===== src/rtl/pipe_ctrl.sv =====
// pipe_ctrl: 5-stage pipeline stall/flush/PC sequencer; define PIPE_CTRL_PERF_EN to build the perf counters
module pipe_ctrl #(
  parameter int TRAP_DRAIN_CYC = 2,
  parameter int PERF_W = 32
) (
  input  logic              clk,
  input  logic              rst,
  input  logic [4:0]        id_rs1,
  input  logic [4:0]        id_rs2,
  input  logic              id_rs1_used,
  input  logic              id_rs2_used,
  input  logic [4:0]        ex_rd,
  input  logic              ex_is_load,
  input  logic              ex_redirect,
  input  logic              ex_mdu_start,
  input  logic              mdu_done,
  input  logic              mem_req,
  input  logic              mem_ready,
  input  logic              if_valid,
  input  logic              trap,
  output logic              pc_en,
  output logic [1:0]        pc_sel,
  output logic              ifid_en,
  output logic              ifid_flush,
  output logic              idex_en,
  output logic              idex_flush,
  output logic              exmem_en,
  output logic              exmem_flush,
  output logic              memwb_en,
  output logic              memwb_flush,
  output logic              trap_ack,
  output logic              mdu_kill,
  output logic [1:0]        state,
  output logic [PERF_W-1:0] perf_stall_cnt,
  output logic [PERF_W-1:0] perf_flush_cnt
);
  localparam logic [1:0] RUN = 2'd0, MEM_WAIT = 2'd1, MDU_WAIT = 2'd2, TRAP_DRAIN = 2'd3;
  localparam logic [3:0] DRAIN_INIT = 4'(TRAP_DRAIN_CYC - 1);
  if (TRAP_DRAIN_CYC < 1 || TRAP_DRAIN_CYC > 15) begin : g_bad_drain
    $error("pipe_ctrl: TRAP_DRAIN_CYC must be 1..15");
  end
  logic [1:0] st, nst;
  logic [3:0] cnt, ncnt;
  logic lu, mem_stall, mdu_stall, run, fall, drain, dz;
  logic a_trap, a_mem, a_mdu, a_redir, a_lu, a_nif;
  assign lu = ex_is_load & |ex_rd & ((id_rs1_used & (id_rs1 == ex_rd)) | (id_rs2_used & (id_rs2 == ex_rd)));
  assign mem_stall = mem_req & !mem_ready;
  assign mdu_stall = ex_mdu_start & !mdu_done;
  // A wait state whose ack arrives this cycle behaves exactly like RUN (zero-cycle stall)
  assign run = (st == RUN) | ((st == MEM_WAIT) & mem_ready) | ((st == MDU_WAIT) & mdu_done);
  assign drain = st == TRAP_DRAIN;
  assign dz = drain & (cnt == 4'd0);
  assign a_trap = trap & (run | ((st == MDU_WAIT) & !mdu_done));
  assign a_mem = ((st == MEM_WAIT) & !mem_ready) | (run & !trap & mem_stall);
  assign a_mdu = ((st == MDU_WAIT) & !mdu_done & !trap) | (run & !trap & !mem_stall & mdu_stall);
  assign fall = run & !trap & !mem_stall & !mdu_stall;
  assign a_redir = fall & ex_redirect;
  assign a_lu = fall & !ex_redirect & lu;
  assign a_nif = fall & !ex_redirect & !lu & !if_valid;
  always_comb begin
    nst = a_trap ? TRAP_DRAIN : a_mem ? MEM_WAIT : a_mdu ? MDU_WAIT : (drain & !dz) ? TRAP_DRAIN : RUN;
    ncnt = a_trap ? DRAIN_INIT : (drain & !dz) ? cnt - 4'd1 : cnt;
  end
  always_ff @(posedge clk) begin
    if (!rst) begin
      st <= RUN;
      cnt <= '0;
    end else begin
      st <= nst;
      cnt <= ncnt;
    end
  end
  assign state = st;
  assign pc_en = rst & (dz | !(a_trap | a_mem | a_mdu | a_lu | a_nif | drain));
  assign pc_sel = !rst ? 2'b00 : dz ? 2'b10 : a_redir ? 2'b01 : 2'b00;
  assign ifid_en = rst & !(a_mem | a_mdu | a_lu);
  assign ifid_flush = !rst | a_trap | drain | a_redir | a_nif;
  assign idex_en = rst & !(a_mem | a_mdu);
  assign idex_flush = !rst | a_trap | drain | a_redir | a_lu;
  assign exmem_en = rst & !a_mem;
  assign exmem_flush = !rst | a_trap | drain | a_mdu;
  assign memwb_en = rst;
  assign memwb_flush = !rst | a_trap | drain | a_mem;
  assign trap_ack = rst & dz;
  assign mdu_kill = rst & (st == MDU_WAIT) & trap;
`ifdef PIPE_CTRL_PERF_EN
  logic [PERF_W-1:0] ps, pf;
  always_ff @(posedge clk) begin
    if (!rst) begin
      ps <= '0;
      pf <= '0;
    end else begin
      if (!pc_en && !(&ps)) ps <= ps + 1'b1;
      if ((pc_sel == 2'b01 || trap_ack) && !(&pf)) pf <= pf + 1'b1;
    end
  end
  assign perf_stall_cnt = ps;
  assign perf_flush_cnt = pf;
`else
  assign perf_stall_cnt = '0;
  assign perf_flush_cnt = '0;
`endif
endmodule


===== config.mk =====
export PLATFORM = asap7
export DESIGN_NAME = pipe_ctrl
export DESIGN_NICKNAME = d
export VERILOG_FILES = /design/src/rtl/pipe_ctrl.sv
export SDC_FILE = /design/constraint.sdc
export NUM_CORES = 1
export LEC_CHECK = 0
export BUFFER_PORTS_ARGS = -buffer_cell BUFx2_ASAP7_75t_R
export CAP_MARGIN = 15
export CORE_ASPECT_RATIO = 1.25
export CORE_MARGIN = 1
export CORE_UTILIZATION = 29
export CORNER = BC
export CTS_CLUSTER_SIZE = 8
export DETAILED_ROUTE_END_ITERATION = 6
export SLEW_MARGIN = 20
export SYNTH_ARGS = -nofsm -noshare
export SYNTH_HDL_FRONTEND = slang
export SYNTH_SLANG_ARGS = --single-unit
export TNS_END_PERCENT = 20

===== constraint.sdc =====
# times in ps, capacitances in fF
create_clock -name clk -period 260 [get_ports clk]
set_clock_uncertainty 15 [all_clocks]
set_input_delay 52 -clock clk [delete_from_list [all_inputs] [get_ports clk]]
set_output_delay 52 -clock clk [all_outputs]
set_load 5 [all_outputs]

==> impl_metrics.csv, run 1 <==
group,metric,value,unit
critical_path,worst_r2r_path_depth,7,
yosys,netlist_instances,157,
global_routing,grt_overflow,0,
clocking,clock_latency,26,ps
detailed_routing,wl_m2,85,um
status,status,"finished, violations left",
floorplanning,core,49.89,um2
sta,hold_viol_final,0,
detailed_routing,vias_per_cell,4.477,
cells_and_area,fin_nets,237,
critical_path,r2r_end,"state[0]$_SDFF_PN0_",
yosys,ys.warnings.count,1,
power_and_ir_drop,power.total,186.0,uW
sta,post-route-period-util,1.021,
detailed_routing,antenna_violating_nets_post_route,0,
place,dpl.hpwl,319.3,um
yosys,synthArstFlopShare,0,
power_and_ir_drop,ir_drop,1.274,mV
min_path,min-delay-start,"cnt[3]$_SDFFE_PP0P_",
cells_and_area,drive_above_1_share,0.4375,
clocking,clk_path_buf_depth,2,
floorplanning,ios,106,
sta,rsz0062_at_grt,"true",
min_path,holdPathEnd,"cnt[3]$_SDFFE_PP0P_",
yosys,synth_top_area_frac,0.3307,
critical_path,reg2reg_setup_slack,87,ps
sta,fmax,3766,MHz
yosys,synth_most_common_cell,"BUFx2",
place,dp_cells,262,
clocking,cts_hold_buffers,0,
global_routing,grt_pass1_wl,508,um
yosys,synthFlopType,"DFFHQNx1",
power_and_ir_drop,cellLeakagePower,0.01026,uW
critical_path,timing.rr.start,"state[0]$_SDFF_PN0_",
min_path,whs_path_depth,2,
critical_path,crit_path_end_kind,"primary output",
sta,fin_crit,265.5,ps
sta,drv_slew,0,
detailed_routing,wl,337,um
detailed_routing,drc,0,
critical_path,critical_path_arrival,199,ps
cells_and_area,stdcell_count,266,
min_path,hold_class,"flop to flop",
floorplanning,dieArea,84.62,um2
critical_path,crit_type,"flop to primary output",
cells_and_area,design_area,18.91,um2
detailed_routing,wl_per_cell,1.267,um
sta,setup_viol,1,
critical_path,start_kind,"flop",
power_and_ir_drop,power_density,9837,nW/um2
clocking,numCtsBuffers,3,
status,violations,"negative setup slack",
global_routing,grt_max_degree,12,
critical_path,cp_max_fo,5,
detailed_routing,firstDrtPassIters,3,
floorplanning,die_w,8.430,um
cells_and_area,antennaDiodeCount,0,
floorplanning,die_h,10.04,um
yosys,avgSynthCellArea,0.09546,um2
floorplanning,initial_core_util,0.3004,
flow_run,drv_cap,0,
place,io_buffers,41,
floorplanning,rows,29,
clocking,htreeDepth,1,
cells_and_area,syn2layout_area_growth,26.17,%
yosys,yosysSeqAreaShare,0.1167,
sta,setup_tns,-5.525,ps
yosys,synthTopCellsByArea,"BUFx2, DFFHQNx1, XNOR2x2, OA21x2, AND3x1",
cells_and_area,final_core_util,0.3790,
place,gp_congestion,0.5064,
detailed_routing,routed-wl-m3,134,um
global_routing,grt_pass1_vias,1319,
cells_and_area,filler_cell_count,305,
sta,timing.slew.headroom,0.8770,
yosys,syn_area,14.99,um2
yosys,synth_top_cells_by_count,"BUFx2, INVx1, OA21x2, XNOR2x2, AND3x1",
global_routing,grt_use_total,0.04670,
sta,final.setup.worst_slack,-5.525,ps
detailed_routing,wl_m4,71,um
detailed_routing,drt-initial-drc-count,9,
clocking,clock_sinks,6,
place,placed_area,18.37,um2
yosys,ys_seq_elements,6,
detailed_routing,vias,1191,
sta,tightest_slew,39.36,ps
critical_path,critical_path_required,193,ps
clocking,clk_pin_slew,10,ps
yosys,synth_top_area_cell,"BUFx2",
yosys,ys_types,25,
clocking,cts.root.buffer_cell,"BUFx2",
clocking,tritoncts,"done",
[placed cells by master (no fill, tap or decap)]
| cell | Yosys | routed |
|---|---|---|
| TIELOx1 | 1 | 64 |
| BUFx2 | 68 | 38 |
| BUFx3 | 0 | 19 |
| INVx1 | 11 | 11 |
| OA21x2 | 10 | 10 |
| XNOR2x2 | 10 | 10 |
| AND2x2 | 6 | 6 |
| AOI21x1 | 5 | 5 |
| AND3x1 | 7 | 5 |
| AND4x1 | 5 | 5 |
| NAND2x1 | 5 | 5 |
| DFFHQNx1 | 6 | 5 |
| OR3x1 | 3 | 3 |
| OR4x1 | 3 | 3 |
| AO21x1 | 3 | 3 |
| NOR2x1 | 2 | 2 |
| AO32x1 | 2 | 2 |
| OA211x2 | 2 | 2 |
| INVx2 | 1 | 1 |
| INVx3 | 1 | 1 |
| AOI221x1 | 1 | 1 |
| AND3x4 | 0 | 1 |
| AND3x2 | 0 | 1 |
| AO221x1 | 1 | 1 |
| OAI21x1 | 1 | 1 |
| NAND3x1 | 1 | 1 |
| OR2x2 | 1 | 1 |
| DFFHQNx2 | 0 | 1 |
[timing repair]
item	CTS	global route
hold endpoints to repair	0	0
setup buffers	1	0
setup endpoints to repair	6	7
pin swaps	2	3
resized for setup	4	6
[flip-flops by register name, summed over array words and instances, names as in the netlist]
signal  count
cnt         4
state       2
[worst max-delay path: stages, from the launching register on]
cell	delay, ps
DFFHQNx2	50
AOI21x1	13
AO21x1	20
OR4x1	27
AO21x1	20
AO32x1	23
BUFx3	17
[worst max-delay path by stage]
stage / from / end / slack (ps) / cells after the start
6_report: state[1]$_SDFF_PN0_ / pc_en / -6 / 6
5_1_grt: state[1]$_SDFF_PN0_ / pc_en / -11 / 6
4_1_cts: state[1]$_SDFF_PN0_ / pc_en / -5 / 6
3_5_place_dp: ex_rd[2] / pc_en / -1 / 7
3_3_place_gp: ex_rd[1] / pc_en / -0.05 / 7
2_1_floorplan: state[1]$_SDFF_PN0_ / pc_sel[1] / 15 / 5
[routing by layer]
layer / track usage / part of all wire / up-vias
M7: 0 / 0 / -
M6: 0 / 0 / 0
M5: 0.03795 / 0.14 / 0
M4: 0.05247 / 0.21 / 52
M3: 0.08063 / 0.40 / 120
M2: 0.06496 / 0.25 / 531
M1: - / - / 488
[layout make-up]
cell class / instances / area (um2) / area share
Sequential cell: 6 / 1.764 / 0.09329
Timing Repair Buffer: 54 / 4.214 / 0.2228
Clock buffer: 3 / 0.2187 / 0.01157
Multi-Input combinational cell: 68 / 7.611 / 0.4025
Tie cell: 64 / 2.799 / 0.1480
Tap cell: 58 / 1.691 / 0.08944
Inverter: 13 / 0.6124 / 0.03238
[cell families after synthesis]
| logic type | share of synthesized area |
|---|---|
| compound gates | 0.1868 |
| other cells | 0.002918 |
| simple gates | 0.2053 |
| buf+inv | 0.3813 |
| xor+xnor | 0.1070 |
| flops | 0.1167 |
[power by group]
| group | leakage [uW] | total (uW) | internal, uW | switching, uW |
|---|---|---|---|---|
| Clock | 0.000130 | 28.1 | 15.3 | 12.8 |
| Sequential | 0.00101 | 40.1 | 37.3 | 2.75 |
| Combinational | 0.00912 | 118 | 42.7 | 75.2 |
[per-stage QoR]
stage               hold WS (ps)  setup WS, ps
finish                     34.29        -5.525
global route               36.19        -10.96
CTS                        34.20        -5.026
detailed placement         33.55        -1.083
global placement           33.04      -0.05403
floorplan                  30.87         15.45
No activity file was read; power rests on OpenSTA's default activity.
==> run 2: changes to the inputs <==
--- a/config.mk
+++ b/config.mk
@@ -5,6 +5,7 @@
 export SDC_FILE = /design/constraint.sdc
 export NUM_CORES = 1
 export LEC_CHECK = 0
+export ABC_AREA = 1
 export BUFFER_PORTS_ARGS = -buffer_cell BUFx2_ASAP7_75t_R
 export CAP_MARGIN = 15
 export CORE_ASPECT_RATIO = 1.25
==> constraint.sdc (replaced) <==
# times in ps, capacitances in fF
create_clock -name clk -period 305 [get_ports clk]
set_clock_uncertainty 15 [all_clocks]
set_input_delay 61 -clock clk [delete_from_list [all_inputs] [get_ports clk]]
set_output_delay 61 -clock clk [all_outputs]
set_load 5 [all_outputs]
==> run 2 against run 1 <==
Against the previous run:
- the run now ends clean
- synthesized area up 10%
- setup slack better by 26 ps
- via count down 1.3%
- cell area up 2.2%
- non-clock buffer count down 13
- die area up 7.8%
- global-route usage down 0.49 points
- critical endpoint unchanged
==> impl_metrics.csv, run 2 <==
group,metric,value,unit
critical_path,startpoint,"state[0]$_SDFF_PN0_",
floorplanning,ios,106,
clocking,tritoncts,"done",
sta,setup_tns,0,ps
sta,fmax,3520,MHz
flow_run,drv_cap,0,
floorplanning,die_w,8.744,um
yosys,synthAdderAreaFrac,0,
yosys,synthFlopType,"DFFHQNx1",
sta,drv_slew,0,
cells_and_area,largest_reg_flops,4,
yosys,synth_xor_xnor_area_share,0.09726,
power_and_ir_drop,power_density,8158,nW/um2
clocking,clock_sinks,6,
detailed_routing,drt-initial-drc-count,10,
critical_path,crit_type,"flop to primary output",
place,post-place-ws,24.37,ps
detailed_routing,firstDrtPassIters,2,
yosys,synth_top_area_frac,0.2962,
critical_path,timing.rr.start,"state[0]$_SDFF_PN0_",
power_and_ir_drop,ir_drop,1.285,mV
cells_and_area,final_core_util,0.3562,
clocking,clk_path_buf_depth,2,
critical_path,reg2reg_setup_slack,136,ps
yosys,synthTopCellsByArea,"BUFx2, DFFHQNx1, XNOR2x2, NAND2x1, NOR2x1",
sta,rsz0062_at_grt,"false",
global_routing,grt_pass1_vias,1240,
sta,timing.slew.headroom,0.8730,
yosys,synthArstFlopShare,0,
detailed_routing,wl_per_cell,1.172,um
min_path,hold_class,"flop to flop",
global_routing,grt_max_degree,11,
place,io_buffers,41,
clocking,cts_hold_buffers,0,
critical_path,start_kind,"flop",
yosys,synth_compound_area_frac,0.1273,
floorplanning,initial_core_util,0.3040,
floorplanning,dieArea,91.20,um2
yosys,synth_comb_area_leader,"buffers and inverters",
yosys,synth_most_common_cell,"BUFx2",
cells_and_area,filler_cell_count,290,
yosys,ys_types,23,
sta,hold_viol_final,0,
sta,fin_crit,284.1,ps
critical_path,r2r_end,"cnt[0]$_SDFFE_PN0P_",
critical_path,critical_path_required,229,ps
yosys,ys_seq_elements,6,
detailed_routing,routed-wl-m3,132,um
yosys,netlist_instances,174,
cells_and_area,final_cell_mix,"TIELOx1, BUFx2, INVx1",
yosys,avgSynthCellArea,0.09477,um2
yosys,synth_top_area_cell,"BUFx2",
yosys,ys.warnings.count,1,
clocking,numCtsBuffers,3,
global_routing,grt_pass1_wl,499,um
cells_and_area,fin_nets,243,
min_path,min-delay-start,"cnt[3]$_SDFFE_PP0P_",
detailed_routing,wl,321,um
clocking,cts_resized,0,
clocking,cts.root.buffer_cell,"BUFx2",
sta,tightest_slew,40.64,ps
cells_and_area,largest_register,"cnt",
sta,setup_viol,0,
place,gp_congestion,0.5029,
floorplanning,die_h,10.43,um
critical_path,crit_path_end_kind,"primary output",
min_path,holdPathEnd,"cnt[3]$_SDFFE_PP0P_",
clocking,clock_latency,26,ps
cells_and_area,final_common_cell,"TIELOx1",
place,dpl.hpwl,309.7,um
critical_path,critical_path_arrival,208,ps
global_routing,grt_overflow,0,
detailed_routing,antenna_violating_nets_post_route,0,
cells_and_area,antennaDiodeCount,0,
yosys,syn_area,16.49,um2
yosys,synthSimpleGateAreaFrac,0.3068,
detailed_routing,vias,1175,
detailed_routing,wl_m2,87,um
critical_path,cp_max_fo,4,
yosys,yosysSeqAreaShare,0.1061,
clocking,clk_pin_slew,9,ps
power_and_ir_drop,cellLeakagePower,0.01012,uW
cells_and_area,drive_above_1_share,0.3458,
sta,final.setup.worst_slack,20.90,ps
min_path,whs_path_depth,1,
sta,post-route-period-util,0.9315,
detailed_routing,vias_per_cell,4.288,
clocking,postCtsSetupBuffers,0,
detailed_routing,drc,0,
cells_and_area,syn2layout_area_growth,17.15,%
floorplanning,core,54.24,um2
floorplanning,rows,30,
critical_path,worst_r2r_path_depth,5,
global_routing,grt_use_total,0.04184,
yosys,synth_top_cells_by_count,"BUFx2, INVx1, NAND2x1, NOR2x1, XNOR2x2",
status,status,"completed",
clocking,htreeDepth,1,
detailed_routing,wl_m4,73,um
[run 2: layout make-up]
type	count	area, um2	share of cell area
Clock buffer	3	0.2187	0.01132
Inverter	22	1.050	0.05434
Multi-Input combinational cell	78	8.763	0.4536
Sequential cell	6	1.750	0.09057
Tap cell	60	1.750	0.09057
Tie cell	64	2.799	0.1449
Timing Repair Buffer	41	2.989	0.1547
[run 2: metrics by stage]
step	power, uW	area (um2)	std cells	hold WS (ps)
after CTS	157.9	19.32	274	24.20
after detailed placement	135.0	19.10	271	23.73
after global routing	163.5	19.32	274	26.08
final	157.6	19.32	274	24.32
after global placement	134.8	19.10	271	23.90
after floorplan	134.8	19.25	237	22.79
[run 2: cells by family after synthesis]
logic type,Yosys count
other,1
DFF,6
AOI/OAI and AO/OA,19
buffers and inverters,89
xor gates and xnor gates,10
and+or+nand+nor,49
[run 2: power by group]
group	internal (uW)	switching, uW
Combinational	30.3	69.8
Clock	13.0	10.2
Sequential	31.8	2.44
[run 2: routing by layer]
| metal | up-vias | part of all wire | GRT usage |
|---|---|---|---|
| M5 | 0 | 0.087 | 0.02454 |
| M4 | 46 | 0.23 | 0.04324 |
| M2 | 522 | 0.27 | 0.06350 |
| M7 | - | 0 | 0 |
| M6 | 0 | 0 | 0 |
| M1 | 480 | - | - |
| M3 | 127 | 0.41 | 0.07761 |
[run 2: worst max-delay path by stage]
stage	endpoint	slack (ps)	depth (start not counted)
2_1_floorplan	pc_en	56	8
3_3_place_gp	pc_en	24	10
3_5_place_dp	ifid_en	24	9
4_1_cts	pc_en	19	8
5_1_grt	pc_en	11	8
6_report	pc_en	21	8
[run 2: critical path: stages, from the launching register on]
cell and delay, ps:
DFFHQNx1 50, AOI21x1 24, NOR2x2 16, NAND3x1 15
NOR2x1 16, NAND2x1 16, NOR2x1 13, OAI21x1 10
BUFx2 20
